[config.mk]
export PLATFORM = asap7
export DESIGN_NAME = stage4_mem
export DESIGN_NICKNAME = d
export VERILOG_FILES = /design/src/rtl/pipeline_pkg.sv /design/src/rtl/mem_load_align.sv /design/src/rtl/stage4_mem.sv
export SDC_FILE = /design/constraint.sdc
export NUM_CORES = 1
export LEC_CHECK = 0
export ABC_AREA = 0
export BUFFER_PORTS_ARGS = -buffer_cell BUFx2_ASAP7_75t_R
export CORE_MARGIN = 1
export CORE_UTILIZATION = 45
export CORNER = WC
export CTS_CLUSTER_DIAMETER = 8
export DETAILED_ROUTE_END_ITERATION = 8
export GPL_ROUTABILITY_DRIVEN = 0
export PLACE_DENSITY = 0.77
export SKIP_CTS_REPAIR_TIMING = 1
export SLEW_MARGIN = 30
export SYNTH_ARGS = -nofsm -noshare
export SYNTH_HDL_FRONTEND = slang
export SYNTH_HIERARCHICAL = 1
export SYNTH_MINIMUM_KEEP_SIZE = 0
export SYNTH_SLANG_ARGS = --single-unit
[constraint.sdc]
# times in ps, capacitances in fF
create_clock -name clk -period 500 [get_ports clk]
set_clock_uncertainty 20 [all_clocks]
set_input_delay 50 -clock clk [delete_from_list [all_inputs] [get_ports clk]]
set_output_delay 50 -clock clk [all_outputs]
set_load 10 [all_outputs]
[src/rtl/pipeline_pkg.sv]
// Shared decode constants, MEM-stage FSM encoding and exception codes for the
// integer pipeline.
package pipeline_pkg;

  localparam logic [6:0] OP_LOAD  = 7'b0000011;
  localparam logic [6:0] OP_STORE = 7'b0100011;

  localparam logic [2:0] F3_B  = 3'b000;
  localparam logic [2:0] F3_H  = 3'b001;
  localparam logic [2:0] F3_W  = 3'b010;
  localparam logic [2:0] F3_BU = 3'b100;
  localparam logic [2:0] F3_HU = 3'b101;

  typedef enum logic {
    IDLE = 1'b0,
    WAIT = 1'b1
  } mem_state_t;

  localparam logic [1:0] EXC_NONE     = 2'b00;
  localparam logic [1:0] EXC_MISALIGN = 2'b01;
  localparam logic [1:0] EXC_BUS      = 2'b10;

  // Natural alignment check for the access size encoded in funct3.
  function automatic logic is_aligned(input logic [2:0] funct3, input logic [1:0] addr);
    case (funct3)
      F3_H, F3_HU: return ~addr[0];
      F3_W:        return (addr == 2'b00);
      default:     return 1'b1;
    endcase
  endfunction

endpackage

[src/rtl/mem_load_align.sv]
// Load-data lane select and sign/zero extension for byte, halfword and word loads.
module mem_load_align
  import pipeline_pkg::*;
(
  input  logic [31:0] rdata,
  input  logic [1:0]  addr,
  input  logic [2:0]  funct3,
  output logic [31:0] lmd
);

  logic [7:0]  byte_lane;
  logic [15:0] half_lane;

  always_comb begin
    case (addr)
      2'b00:   byte_lane = rdata[7:0];
      2'b01:   byte_lane = rdata[15:8];
      2'b10:   byte_lane = rdata[23:16];
      default: byte_lane = rdata[31:24];
    endcase
    half_lane = addr[1] ? rdata[31:16] : rdata[15:0];
  end

  always_comb begin
    case (funct3)
      F3_B:    lmd = {{24{byte_lane[7]}}, byte_lane};
      F3_BU:   lmd = {24'h0, byte_lane};
      F3_H:    lmd = {{16{half_lane[15]}}, half_lane};
      F3_HU:   lmd = {16'h0, half_lane};
      default: lmd = rdata;
    endcase
  end

endmodule

[src/rtl/stage4_mem.sv]
// MEM stage: issues data-memory loads/stores, aligns load data, stalls upstream
// while an access is outstanding and registers the MEM/WB bundle.
module stage4_mem
  import pipeline_pkg::*;
#(
  parameter int TIMEOUT = 255,
  parameter int XLEN    = 32
) (
  input  logic            clk,
  input  logic            reset,
  input  logic            ex_mem_valid,
  input  logic [XLEN-1:0] ex_mem_ir,
  input  logic [XLEN-1:0] ex_mem_alu,
  input  logic [XLEN-1:0] ex_mem_b,
  output logic            dmem_req,
  output logic            dmem_we,
  output logic [XLEN-1:0] dmem_addr,
  output logic [3:0]      dmem_be,
  output logic [XLEN-1:0] dmem_wdata,
  input  logic            dmem_ready,
  input  logic [XLEN-1:0] dmem_rdata,
  output logic            stall,
  output logic            mem_wb_valid,
  output logic [XLEN-1:0] mem_wb_ir,
  output logic [XLEN-1:0] mem_wb_alu,
  output logic [XLEN-1:0] mem_wb_lmd,
  output logic [1:0]      mem_wb_exc,
  output logic [XLEN-1:0] mem_fwd,
  output mem_state_t      fsm_state
);

  mem_state_t  state_q;
  logic [15:0] wait_cnt;
  logic [6:0]  opcode;
  logic [2:0]  funct3;
  logic        is_load;
  logic        is_store;
  logic        mem_op;
  logic        aligned;
  logic        timeout_hit;
  logic        retire;
  logic [31:0] lmd_ext;

  assign opcode   = ex_mem_ir[6:0];
  assign funct3   = ex_mem_ir[14:12];
  assign is_load  = (opcode == OP_LOAD) && (funct3 inside {F3_B, F3_H, F3_W, F3_BU, F3_HU});
  assign is_store = (opcode == OP_STORE) && (funct3 inside {F3_B, F3_H, F3_W});
  assign mem_op   = is_load | is_store;
  assign aligned  = is_aligned(funct3, ex_mem_alu[1:0]);

  // The hit cycle is the last WAIT cycle; a ready arriving in it still wins.
  assign timeout_hit = (TIMEOUT != 0) && (state_q == WAIT) && !dmem_ready &&
                       (wait_cnt == 16'(TIMEOUT - 1));

  // Handshake: the request is held stable (inputs frozen by stall) until the
  // first cycle with dmem_ready=1, which both accepts and completes it; a
  // timeout or reset withdraws the request without completion.
  assign dmem_req  = reset & ex_mem_valid & mem_op & aligned & ~timeout_hit;
  assign dmem_we   = dmem_req & is_store;
  assign dmem_addr = {ex_mem_alu[31:2], 2'b00};
  assign stall     = dmem_req & ~dmem_ready & ~timeout_hit;
  assign retire    = ex_mem_valid & ~stall;
  assign fsm_state = state_q;

  always_comb begin
    dmem_be    = 4'b1111;
    dmem_wdata = ex_mem_b;
    case (funct3[1:0])
      2'b00: begin
        dmem_be    = 4'b0001 << ex_mem_alu[1:0];
        dmem_wdata = {4{ex_mem_b[7:0]}};
      end
      2'b01: begin
        dmem_be    = 4'b0011 << ex_mem_alu[1:0];
        dmem_wdata = {2{ex_mem_b[15:0]}};
      end
      default: ;
    endcase
  end

  mem_load_align u_align (
    .rdata  (dmem_rdata),
    .addr   (ex_mem_alu[1:0]),
    .funct3 (funct3),
    .lmd    (lmd_ext)
  );

  always_ff @(posedge clk or negedge reset) begin
    if (!reset) begin
      state_q  <= IDLE;
      wait_cnt <= '0;
    end else begin
      state_q  <= stall ? WAIT : IDLE;
      wait_cnt <= (state_q == WAIT && stall) ? wait_cnt + 16'd1 : '0;
    end
  end

  always_ff @(posedge clk or negedge reset) begin
    if (!reset) begin
      mem_wb_valid <= 1'b0;
      mem_wb_ir    <= '0;
      mem_wb_alu   <= '0;
      mem_wb_lmd   <= '0;
      mem_wb_exc   <= EXC_NONE;
    end else begin
      mem_wb_valid <= retire;
      if (retire) begin
        mem_wb_ir  <= ex_mem_ir;
        mem_wb_alu <= ex_mem_alu;
        mem_wb_lmd <= (is_load && dmem_req && dmem_ready) ? lmd_ext : '0;
        if (mem_op && !aligned)
          mem_wb_exc <= EXC_MISALIGN;
        else if (timeout_hit)
          mem_wb_exc <= EXC_BUS;
        else
          mem_wb_exc <= EXC_NONE;
      end
    end
  end

  assign mem_fwd = (mem_wb_ir[6:0] == OP_LOAD) ? mem_wb_lmd : mem_wb_alu;

endmodule

# == After elaboration in Yosys (flattened, before gate mapping) ==
# Index checks and enable logic that the tools add are counted.
# word_totals
inputBits,132
regBits,116
output_inout_bits,203
wordCells,62
mem_bits_ro,0
mem_count,0
latch_bits,0
ramBits,0
# op_classes
bitwise,13
n_mul,0
n_shift,2
n_reduce_logical,16
mux,12
eq_ne,11
n_div,0
magnitude_cmp,0
add_sub_neg,1
# ops
operator,n
$pmux 32 s4,1
$mux 32,2
$pmux 32 s2,1
$mux 16,2
$pmux 8 s3,1
$add 16x1->16 const B,1
$eq 16x8->1 const B,1
$eq 7x2->1 const B,2
$and 1x1->1,8
$logic_and 1x1->1,8
$pmux 4 s2,1
$eq 7x6->1 const B,1
$eq 3x3->1 const B,2
$reduce_bool 5->1,1
$eq 2x1->1 const B,2
$logic_not 2->1,2
$mux 2,2
$not 1->1,4
$shl 1x2->4 const A,1
$shl 2x2->4 const A,1
$eq 3x1->1 const B,1
$eq 3x2->1 const B,1
$logic_not 3->1,1
$reduce_bool 3->1,1
other kinds (6),7

# == Depth between registers and ports, before layout ==
# Gate-level depths: netlist of the first run.
# depth
ltp_word,11
depth_mapped,9
mapped_depth_nobuf,6

# == By module ==
# The synthesis of the first run kept the hierarchy.
# modules_own_cells
module,cells_per_inst,instances,seq_area_each_um2,area_per_inst_um2
stage4_mem,702,1,43.973,100.456
mem_load_align,114,1,0.000,12.918

# == Worst setup path after synthesis of the first run ==
# OpenSTA, ideal clock, no wires.
# synth_timing
path_type,reg2reg
start,register wait_cnt[1]
end,register mem_wb_alu[10]
t_required_ps,441.6
path_slack_ps,-13.5
period_less_slack_ps,513.5
setup_time_ps,38.4
path_buffers,4
t_arrival_ps,455.1
path_stages_with_launch,10
cell_sequence,DFFASRHQNx1 -> OR4x1 -> OR4x1 -> OR3x1 -> BUFx3 -> AO21x1 -> BUFx6f -> BUFx12f -> BUFx12f -> AOI21x1
# synth_between
elab_chain_len,8
# synth_lines
element,line,source
"start, declared",stage4_mem.sv:33,logic [15:0] wait_cnt;
"start signal, assigned",stage4_mem.sv:94,wait_cnt <= (state_q == WAIT && stall) ? wait_cnt + 16'd1 : '0;
$eq 16x8->1 *,stage4_mem.sv:53,(wait_cnt == 16'(TIMEOUT - 1));
$logic_and 1x1->1 *,stage4_mem.sv:52,assign timeout_hit = (TIMEOUT != 0) && (state_q == WAIT) && !dmem_ready &&
$not 1->1 *,"stage4_mem.sv:58, stage4_mem.sv:61",
$and 1x1->1,stage4_mem.sv:58,assign dmem_req = reset & ex_mem_valid & mem_op & aligned & ~timeout_hit;
$and 1x1->1,stage4_mem.sv:61,assign stall = dmem_req & ~dmem_ready & ~timeout_hit;
$and 1x1->1 *,stage4_mem.sv:61,
$not 1->1 *,stage4_mem.sv:62,assign retire = ex_mem_valid & ~stall;
$and 1x1->1 *,stage4_mem.sv:62,
"end signal, assigned",stage4_mem.sv:109,mem_wb_alu <= ex_mem_alu;
"end, declared",stage4_mem.sv:25,"output logic [XLEN-1:0] mem_wb_alu,"
# Mark *: on every way between the ends. The rest lies on a longest branch, timed or not.
# A chain may end at the register's enable or synchronous reset.

# == Final worst setup path of the first run ==
# layout_timing
start,register wait_cnt[4]
end,output dmem_we
# layout_between
elab_chain_len,5
# layout_lines
element,line,source
$eq 16x8->1,stage4_mem.sv:53,
$logic_and 1x1->1,stage4_mem.sv:52,
$not 1->1,stage4_mem.sv:58,
$and 1x1->1,stage4_mem.sv:58,
$and 1x1->1,stage4_mem.sv:59,assign dmem_we = dmem_req & is_store;
"end, declared",stage4_mem.sv:16,"output logic dmem_we,"
# Every way passes these cells.

==> impl_results.md, run 1 <==
- Outcome: finished, violations left
- Failing checks: setup timing
- Synthesized cell area: 113 sq um
- Skew-Pair Late Insertion Delay: around 120 ps
- Routed wl M4: roughly 500 um
- Vias per inst: about 7.0
- Antenna Violating Nets Remaining: 0
- Pre-CTS setup slack: approximately 13 ps
- Leakage: 1960 nW
- Vias in the first global route: around 9000
- CTS H-Tree Depth: 4
- Reg area: approximately 44 sq um
- Min Tclk post-route: approximately 570 ps
- Share of layout cells above drive strength 1: a little under three fifths
- Peak VDD IR: ~2700 uV
- Critical Path Most Common Cell: OR4x1
- Worst Hold Class: primary input to flop
- Largest net degree at the start of global routing: 66
- # diodes: 0
- Most frequent cell after synthesis: DFFASRHQNx1
- Final setup viols: 76
- Core footprint: around 250 sq um
- Die width: roughly 18 um
- Total Power: a little under 0.7 mW
- Nets: 1606
- CP Cell Sequence: OR4x1, OR4x1, OR3x1, BUFx3, AND3x2, BUFx6f
- Hold Fails Final Rpt: 0
- # rows: 58
- Largest cells by area after synthesis: DFFASRHQNx1, AOI211x1, AOI21x1
- CP arrival: approximately 500 ps
- List of most frequent post-synthesis cells: DFFASRHQNx1, INVx1, BUFx2, AOI211x1, AOI21x1
- CTS Buffer Depth: 2
- Vias: approximately 11000
- Grt total ovfl: 0
- DPL Wire Length: roughly 2500 um
- Yosys Warn Count: 33
- Clock-pin transition on the worst setup and hold timing paths: between 20 and 25 ps
- Seq/Total Area, Yosys: 38.8%
- GRT Util Overall: 11.8%
- Worst-margin pin slew: around 170 ps
- Routed len/inst: 2.33 um
- DRC viols: 0
- WL M2: 1200 um
- Post-synth top flop: DFFASRHQNx1
- WHS: around 2.1 ps
- Critical-path top delay cell: DFFASRHQNx1
- Clock Tree Root: BUFx4
- Area fraction of the dominant cell type after synthesis: around two fifths
- Port Buffers: around 330
- Fmax: approximately 1.7 GHz
- Multi-input logic area: approximately 56 sq um
- Die H: about 18 um
- Die ar.: ~320 sq um
- Cts bufs inserted: 17
- P&R area growth vs syn: 51.3%
- Crit path launch type: flop
- FF+latch count, synth: ~120
- Mapped Cells: 816
- Power Density: between 4000 and 5000 nW/um^2
- Initial Util: between 40% and 50%
- RSZ-0062 raised after global routing: true
- Slew Limit Fails: 0
- Max_cap viols: 0
- Post-synth cell types: 34
- Crit-path max cell delay: 95 ps
- Relative slew slack: 46.7%
- Synth async-reset ratio: 100%
- Period utilisation layout: 115%
- Sink Count: between 100 and 150
- Avg Inst Size Synth: about 0.14 sq um
- Post-Route Setup TNS: -2731 ps
- First-pass GRT wire length: 4820 um
- Setup CP Type: flop to output port
- Req. time, crit path: 430 ps
- Critical Path Sink Type: output port
- Detailed Route WL: approximately 3700 um
- Crit-path max FO: 4
- DR pass1 iterations: 4
- I/O pin cnt: ~340
- Initial DRC Count: 231
- DR WL M3: roughly 1900 um
- CTS tree: built
- Filler cells: 1187
- Final worst slack: -74.1 ps
- Hold depth: 4
- Logic depth of the worst register-to-register path: 10
- Leading area contributor after synthesis: DFFASRHQNx1
## registers in the layout (all words and copies together) (netlist names)
register      count
fsm_state         1
mem_wb_alu       32
mem_wb_exc        2
mem_wb_ir        32
mem_wb_lmd       32
mem_wb_valid      1
wait_cnt         16
## layout make-up
type	instances	share of cell area (%)
Clock inverter	5	0.230
Tap cell	116	1.97
Timing Repair Buffer	631	30.9
Clock buffer	27	2.89
Sequential cell	116	25.6
Tie cell	118	3.01
Inverter	116	3.00
Multi-Input combinational cell	474	32.4
## per-layer routing
layer / vias up / track usage [%]
M6: 0 / 0
M3: 1001 / 23.1
M4: 194 / 6.50
M7: - / 0
M1: 4007 / -
M2: 6008 / 25.0
M5: 2 / 3.45
## where the power goes
group | internal [mW] | switching (mW)
sequential | 0.166 | 0.00876
combinational | 0.0942 | 0.170
clock | 0.161 | 0.0906
## cell usage in the layout, fill, tap and decap left out, drive strengths merged, types with 43 or more instances in the layout
master	synthesis	layout
NAND2	49	49
BUF	108	658
AOI211	65	65
DFFASRHQN	116	116
TIEHI	1	116
INV	116	121
AOI21	60	60
AO21	54	54
AO22	43	43
OA21	47	47
## metrics by stage
| step | cells | utilization (%) | instance area, sq um |
|---|---|---|---|
| CTS | 1352 | 59.4 | 147 |
| detailed placement | 1320 | 57.2 | 142 |
| global route | 1603 | 69.2 | 172 |
| finish | 1603 | 69.2 | 172 |
| global placement | 1318 | 57.0 | 141 |
| floorplan | 932 | - | 119 |
## path summary, 6_finish.rpt
path                                              end  slack [ps]                        from
min reg2reg                mem_wb_alu[29]$_DFFE_PN0P_          64  mem_wb_alu[29]$_DFFE_PN0P_
min in group asynchronous   mem_wb_ir[22]$_DFFE_PN0P_          23                       reset
max                                           dmem_we         -74       wait_cnt[4]$_DFF_PN0_
min                         mem_wb_alu[0]$_DFFE_PN0P_           2               ex_mem_alu[0]
max in group asynchronous   mem_wb_ir[28]$_DFFE_PN0P_         221                       reset
max reg2reg                mem_wb_alu[17]$_DFFE_PN0P_         -24       wait_cnt[4]$_DFF_PN0_
## worst max-delay path: cells and delay by family, from the launching register on
kind                   cells  cell delay, ps
and+or+nand+nor            4             209
DFF                        1              95
buffers and inverters      2              75
## cells by family (layout without fill, tap and decap cells)
family / after synthesis / after routing / share of synthesized area, %
other: 2 / 118 / 0.0772
flip-flops: 116 / 116 / 38.8
AO/OA/AOI/OAI: 319 / 319 / 36.1
AND/OR/NAND/NOR: 153 / 153 / 12.2
XOR/XNOR: 2 / 2 / 0.283
buffers and inverters: 224 / 779 / 12.6
Power figures use the tool's default switching activity.
==> run 2, diff against run 1 <==
--- a/config.mk
+++ b/config.mk
@@ -8,12 +8,11 @@
 export ABC_AREA = 0
 export BUFFER_PORTS_ARGS = -buffer_cell BUFx2_ASAP7_75t_R
 export CORE_MARGIN = 1
-export CORE_UTILIZATION = 45
+export CORE_UTILIZATION = 35
 export CORNER = WC
 export CTS_CLUSTER_DIAMETER = 8
 export DETAILED_ROUTE_END_ITERATION = 8
 export GPL_ROUTABILITY_DRIVEN = 0
-export PLACE_DENSITY = 0.77
 export SKIP_CTS_REPAIR_TIMING = 1
 export SLEW_MARGIN = 30
 export SYNTH_ARGS = -nofsm -noshare
==> impl_results.md, run 2 (same netlist as run 1, synthesis figures left out) <==
- Cell Area, Placed: 143 sq um (was 142 sq um)
- Pre-CTS setup slack: 13.4 ps (was 13.3 ps)
- CP arrival: 494 ps (was 504 ps)
- Multi-input logic area: 55.7 sq um (was 55.5 sq um)
- Finished Layout Cells: 1624 (was 1603)
- Skew-Pair Late Insertion Delay: 124 ps (was 125 ps)
- Crit path depth: 6 (unchanged)
- First-pass GRT wire length: 5100 um (was 4820 um)
- Period utilisation layout: 113% (was 115%)
- Initial DRC Count: 271 (was 231)
- Worst Hold Class: primary input to asynchronous set/reset pin (was primary input to flop)
- I/O pin cnt: 335 (unchanged)
- Critical Path Sink Type: output port (unchanged)
- Clock Tree Root: BUFx4 (unchanged)
- Largest net degree at the start of global routing: 65 (was 66)
- Port Buffers: 332 (unchanged)
- Vias in the first global route: 9002 (was 8961)
- CP Cell Sequence: OR4x1, OR4x1, OR3x1, BUFx6f, AND3x2, BUFx6f (was OR4x1, OR4x1, OR3x1, BUFx3, AND3x2, BUFx6f)
- Buf/Inv on CP: 2 (unchanged)
- Setup CP Type: flop to output port (unchanged)
- Most common cell after layout, fill and taps aside: BUFx2 (unchanged)
- Antenna Violating Nets Remaining: 0 (unchanged)
- # rows: 66 (was 58)
- Die width: 20.0 um (was 17.9 um)
- Delay-heaviest family, CP: simple AND/OR/NAND/NOR gates (unchanged)
- CTS H-Tree Depth: 4 (unchanged)
- Reg area: 44.0 sq um (unchanged)
- Sink Count: 116 (unchanged)
- P&R area growth vs syn: 51.5% (was 51.3%)
- Post-Place Cells: 1341 (was 1320)
- RSZ-0062 raised after global routing: true (unchanged)
- Critical Path Source: wait_cnt[2]$_DFF_PN0_ (was wait_cnt[4]$_DFF_PN0_)
- DRC viols: 0 (unchanged)
- Vias: 10900 (was 11200)
- Crit-path max cell delay: 93 ps (was 95 ps)
- Worst reg2reg startpoint: wait_cnt[2]$_DFF_PN0_ (was wait_cnt[4]$_DFF_PN0_)
- Fmax: 1.77 GHz (was 1.74 GHz)
- DPL Wire Length: 2670 um (was 2520 um)
- Peak VDD IR: 1760 uV (was 2700 uV)
- # diodes: 0 (unchanged)
- Max_cap viols: 0 (unchanged)
- Filler cells: 1690 (was 1187)
- Final setup viols: 119 (was 76)
- Min Tclk post-route: 564 ps (was 574 ps)
- Logic depth of the worst register-to-register path: 9 (was 10)
- Vias per inst: 6.70 (was 6.99)
- Relative slew slack: 37.1% (was 46.7%)
- Detailed Route WL: 3670 um (was 3740 um)
- Regs by FF count: mem_wb_alu x32, mem_wb_ir x32, mem_wb_lmd x32 (unchanged)
- Core footprint: 319 sq um (was 248 sq um)
- Routed len/inst: 2.26 um (was 2.33 um)
- Reg2reg end: mem_wb_alu[22]$_DFFE_PN0P_ (was mem_wb_alu[17]$_DFFE_PN0P_)
- Commonest non-fill, non-tap cells in the layout: BUFx2, DFFASRHQNx1, TIEHIx1, INVx1, AOI211x1 (unchanged)
- Req. time, crit path: 430 ps (about the same)
- CTS tree: built (unchanged)
- Cts bufs inserted: 17 (unchanged)
- R2r setup slk: -26 ps (was -24 ps)
- Post-route cell area: 172 sq um (about the same)
- CTS Buffer Depth: 2 (unchanged)
- Final worst slack: -64.1 ps (was -74.1 ps)
- Slew Limit Fails: 0 (unchanged)
- Grt total ovfl: 0 (unchanged)
- Hold Fails Final Rpt: 0 (unchanged)
- Share of layout cells above drive strength 1: 55.8% (was 55.4%)
- Crit-path max FO: 6 (was 4)
- Outcome: finished, violations left (unchanged)
- Die ar.: 400 sq um (was 319 sq um)
- Power Density: 4040 nW/um^2 (about the same)
- Crit path launch type: flop (unchanged)
- Worst-margin pin slew: 201 ps (was 171 ps)
- GRT Util Overall: 10.1% (was 11.8%)
- Initial Util: 35.5% (was 45.8%)
- Failing checks: setup timing (unchanged)
- Nets: 1611 (was 1606)
- Critical-path top delay cell: DFFASRHQNx1 (unchanged)
- Util after Layout: 53.8% (was 69.2%)
- Clock-pin transition on the worst setup and hold timing paths: 22 ps (was 21 ps)
- Leakage: 1930 nW (was 1960 nW)
- Die H: 20.0 um (was 17.9 um)
- DR pass1 iterations: 4 (unchanged)
-- run 2: changes by cell type in the layout (fill, tap and decap cells not counted), sizes merged --
| cell | before | now |
|---|---|---|
| BUF | 658 | 663 |
-- run 2: worst max path at each step --
stage               slack, ps                          to
global placement           19   mem_wb_ir[20]$_DFFE_PN0P_
CTS                      -109                       stall
floorplan                 -10  mem_wb_alu[10]$_DFFE_PN0P_
global route              -81                  mem_fwd[6]
detailed placement         13   mem_wb_ir[10]$_DFFE_PN0P_
finish                    -64                    dmem_req
-- run 2: layout make-up --
| cell class | count | share of cell area [%] |
|---|---|---|
| multi-input cells | 474 | 32.4 |
| repair buffers | 636 | 30.6 |
| flip-flops and latches | 116 | 25.6 |
| inverters | 116 | 3.01 |
| tie cells | 118 | 3.00 |
| clock buffers | 27 | 2.89 |
| well taps | 132 | 2.24 |
| clock inverters | 5 | 0.229 |
-- run 2: layer usage --
layer / up-vias / wire length [um] / track usage (%)
M7: - / 0 / 0
M6: 0 / 0 / 0
M5: 0 / 146 / 3.32
M4: 179 / 443 / 5.16
M3: 773 / 1750 / 18.8
M2: 5913 / 1340 / 22.5
M1: 4017 / - / -
-- run 2: per-stage QoR --
step	hold slack (ps)	setup TNS (ps)	total power [mW]
final	1.21	-3399	0.694
after global routing	-0.679	-4837	0.713
after CTS	-67.6	-3568	0.659
after detailed placement	64.1	0	0.406
after global placement	62.9	0	0.406
after floorplan	1.75	-306	0.348
-- run 2: power breakdown --
| group | leakage, nW | total [mW] | internal [mW] | switching [mW] |
|---|---|---|---|---|
| Combinational | 1570 | 0.266 | 0.0954 | 0.169 |
| Sequential | 261 | 0.174 | 0.166 | 0.00828 |
| Clock | 106 | 0.253 | 0.161 | 0.0919 |
| Total | 1930 | 0.694 | 0.422 | 0.270 |
-- run 2: tightest hold or removal path: stages --
cell and delay, ps:
BUFx2 19, BUFx5 28, BUFx2 24, BUFx5 66
==> run 3, diff against run 2 <==
==> constraint.sdc (replaced) <==
# times in ps, capacitances in fF
create_clock -name clk -period 640 [get_ports clk]
set_clock_uncertainty 20 [all_clocks]
set_input_delay 64 -clock clk [delete_from_list [all_inputs] [get_ports clk]]
set_output_delay 64 -clock clk [all_outputs]
set_load 10 [all_outputs]
==> impl_results.md, run 3 (same netlist as run 1, synthesis figures left out) <==
- CP endpoint: mem_fwd[9] (was dmem_req)
- Sequential share of power: 25.6% (was 25.1%)
- Largest net degree at the start of global routing: 67 (was 65)
- Outcome: finished, final reports clean (was finished, violations left)
- Multi-input logic area: 55.1 sq um (was 55.7 sq um)
- # rows: 66 (unchanged)
- I/O pin cnt: 335 (unchanged)
- GRT Util Overall: 10.1% (about the same)
- CP arrival: 529 ps (was 494 ps)
- GR Layer Usage M3: 18.4% (was 18.8%)
- Worst reg2reg startpoint: wait_cnt[1]$_DFF_PN0_ (was wait_cnt[2]$_DFF_PN0_)
- Initial Util: 35.5% (unchanged)
- Crit-path max FO: 24 (was 6)
- R2r setup slk: 81 ps (was -26 ps)
- DR pass1 iterations: 4 (unchanged)
- Vias in the first global route: 8729 (was 9002)
- Most common cell after layout, fill and taps aside: BUFx2 (unchanged)
- Die width: 20.0 um (unchanged)
- Post-Place Cells: 1313 (was 1341)
- CTS tree: built (unchanged)
- Detailed Route WL: 3520 um (was 3670 um)
- Routed len/inst: 2.33 um (was 2.26 um)
- Setup CP Type: flop to output port (unchanged)
- Vias: 10200 (was 10900)
- Reg2reg end: mem_wb_ir[30]$_DFFE_PN0P_ (was mem_wb_alu[22]$_DFFE_PN0P_)
- Post-Route Setup TNS: 0 ps (was -3399 ps)
- RSZ-0062 raised after global routing: false (was true)
- Worst-margin pin slew: 188 ps (was 201 ps)
- Total Power: 0.531 mW (was 0.694 mW)
- P&R area growth vs syn: 39.9% (was 51.5%)
- Final worst slack: 26.6 ps (was -64.1 ps)
- CTS Buffer Depth: 2 (unchanged)
- Commonest non-fill, non-tap cells in the layout: BUFx2, DFFASRHQNx1, TIEHIx1, INVx1, AOI211x1 (unchanged)
- Regs by FF count: mem_wb_alu x32, mem_wb_ir x32, mem_wb_lmd x32 (unchanged)
- DPL Wire Length: 2610 um (was 2670 um)
- Logic depth of the worst register-to-register path: 6 (was 9)
- Busiest grt layer: M2 (unchanged)
- Finished Layout Cells: 1509 (was 1624)
- Share of layout cells above drive strength 1: 51.2% (was 55.8%)
- Clock Tree Root: BUFx4 (unchanged)
- Peak VDD IR: 1480 uV (was 1760 uV)
- Final setup viols: 0 (was 119)
- Max_cap viols: 0 (unchanged)
- Comb power frac: 36.1% (was 38.4%)
- Global routing usage on M4: 5.00% (was 5.16%)
- Cell Area, Placed: 140 sq um (was 143 sq um)
- Critical Path Sink Type: output port (unchanged)
- Die ar.: 400 sq um (unchanged)
- Cts bufs inserted: 17 (unchanged)
- Post-route cell area: 159 sq um (was 172 sq um)
- Clock-pin transition on the worst setup and hold timing paths: 21 ps (was 22 ps)
- Hold Fails Final Rpt: 0 (unchanged)
- Grt total ovfl: 0 (unchanged)
- Leakage: 1620 nW (was 1930 nW)
- Worst Hold Class: primary input to flop (was primary input to asynchronous set/reset pin)
- Sink Count: 116 (unchanged)
- # diodes: 0 (unchanged)
- Clock power share: 38.3% (was 36.5%)
- Critical Path Source: mem_wb_ir[3]$_DFFE_PN0P_ (was wait_cnt[2]$_DFF_PN0_)
- Reg area: 44.0 sq um (unchanged)
- Fmax: around 1.6 GHz
- Crit path launch type: flop (unchanged)
- Slew Limit Fails: 0 (unchanged)
- Die H: 20.0 um (unchanged)
- Power Density: 3350 nW/um^2 (was 4040 nW/um^2)
- Skew-Pair Late Insertion Delay: 123 ps (was 124 ps)
- Port Buffers: 332 (unchanged)
- First-pass GRT wire length: 5030 um (was 5100 um)
- Filler cells: 1704 (was 1690)
- NetSw: 0.205 mW (was 0.270 mW)
- Vias per inst: 6.78 (was 6.70)
- Sw frac: 38.6% (was 38.9%)
- Initial DRC Count: 274 (was 271)
- WHS: 5.20 ps (was 1.21 ps)
- Antenna Violating Nets Remaining: 0 (unchanged)
- Min Tclk post-route: around 610 ps
- Relative slew slack: 41.3% (was 37.1%)
- Core footprint: 319 sq um (unchanged)
- Int Pwr: 0.325 mW (was 0.422 mW)
- Req. time, crit path: 556 ps (was 430 ps)
- Pre-CTS setup slack: 68.4 ps (was 13.4 ps)
- DRC viols: 0 (unchanged)
- Period utilisation layout: 95.8%
- Util after Layout: 49.7% (was 53.8%)
- M2 GRT Util: 23.1% (was 22.5%)
- CTS H-Tree Depth: 4 (unchanged)
- Nets: 1496 (was 1611)
-- run 3: worst min path at each step --
| stage | startpoint | to | slack [ps] | cells after the start |
|---|---|---|---|---|
| 6_report | ex_mem_ir[9] | mem_wb_ir[9]$_DFFE_PN0P_ | 5 | 5 |
| 5_1_grt | ex_mem_ir[28] | mem_wb_ir[28]$_DFFE_PN0P_ | 0.2 | 5 |
| 4_1_cts | ex_mem_ir[8] | mem_wb_ir[8]$_DFFE_PN0P_ | -53 | 3 |
| 3_3_place_gp | mem_wb_exc[1]$_DFFE_PN0P_ | mem_wb_exc[1]$_DFFE_PN0P_ | 62 | 1 |
| 3_5_place_dp | mem_wb_exc[1]$_DFFE_PN0P_ | mem_wb_exc[1]$_DFFE_PN0P_ | 64 | 1 |
| 2_1_floorplan | reset | fsm_state$_DFF_PN0_ | 16 | 0 |
-- run 3: power groups by stage --
| stage | clock, mW | combinational [mW] | sequential [mW] |
|---|---|---|---|
| final | 0.203 | 0.192 | 0.136 |
| after global routing | 0.212 | 0.198 | 0.137 |
| after CTS | 0.205 | 0.178 | 0.136 |
| after detailed placement | 0 | 0.178 | 0.138 |
| after global placement | 0 | 0.177 | 0.138 |
| after floorplan | 0 | 0.134 | 0.138 |
-- run 3: routing by layer --
metal  part of all wire (%)  routed length (um)
M7                        0                   0
M4                       12                 429
M3                       46                1610
M2                       38                1320
M5                      4.4                 154
M6                        0                   0
-- run 3: worst max-delay path, stage by stage (launching register included) --
cell	delay [ps]
DFFASRHQNx1	99
AND4x1	54
AND4x2	84
BUFx10	61
NAND2x1	19
OA21x2	28
BUFx2	54
-- run 3: final cells by class --
cell class / count / share of cell area (%)
Multi-Input combinational cell: 474 / 34.7
Timing Repair Buffer: 521 / 25.1
Inverter: 116 / 3.23
Clock inverter: 5 / 0.230
Tap cell: 132 / 2.43
Sequential cell: 116 / 27.7
Clock buffer: 27 / 3.30
Tie cell: 118 / 3.25
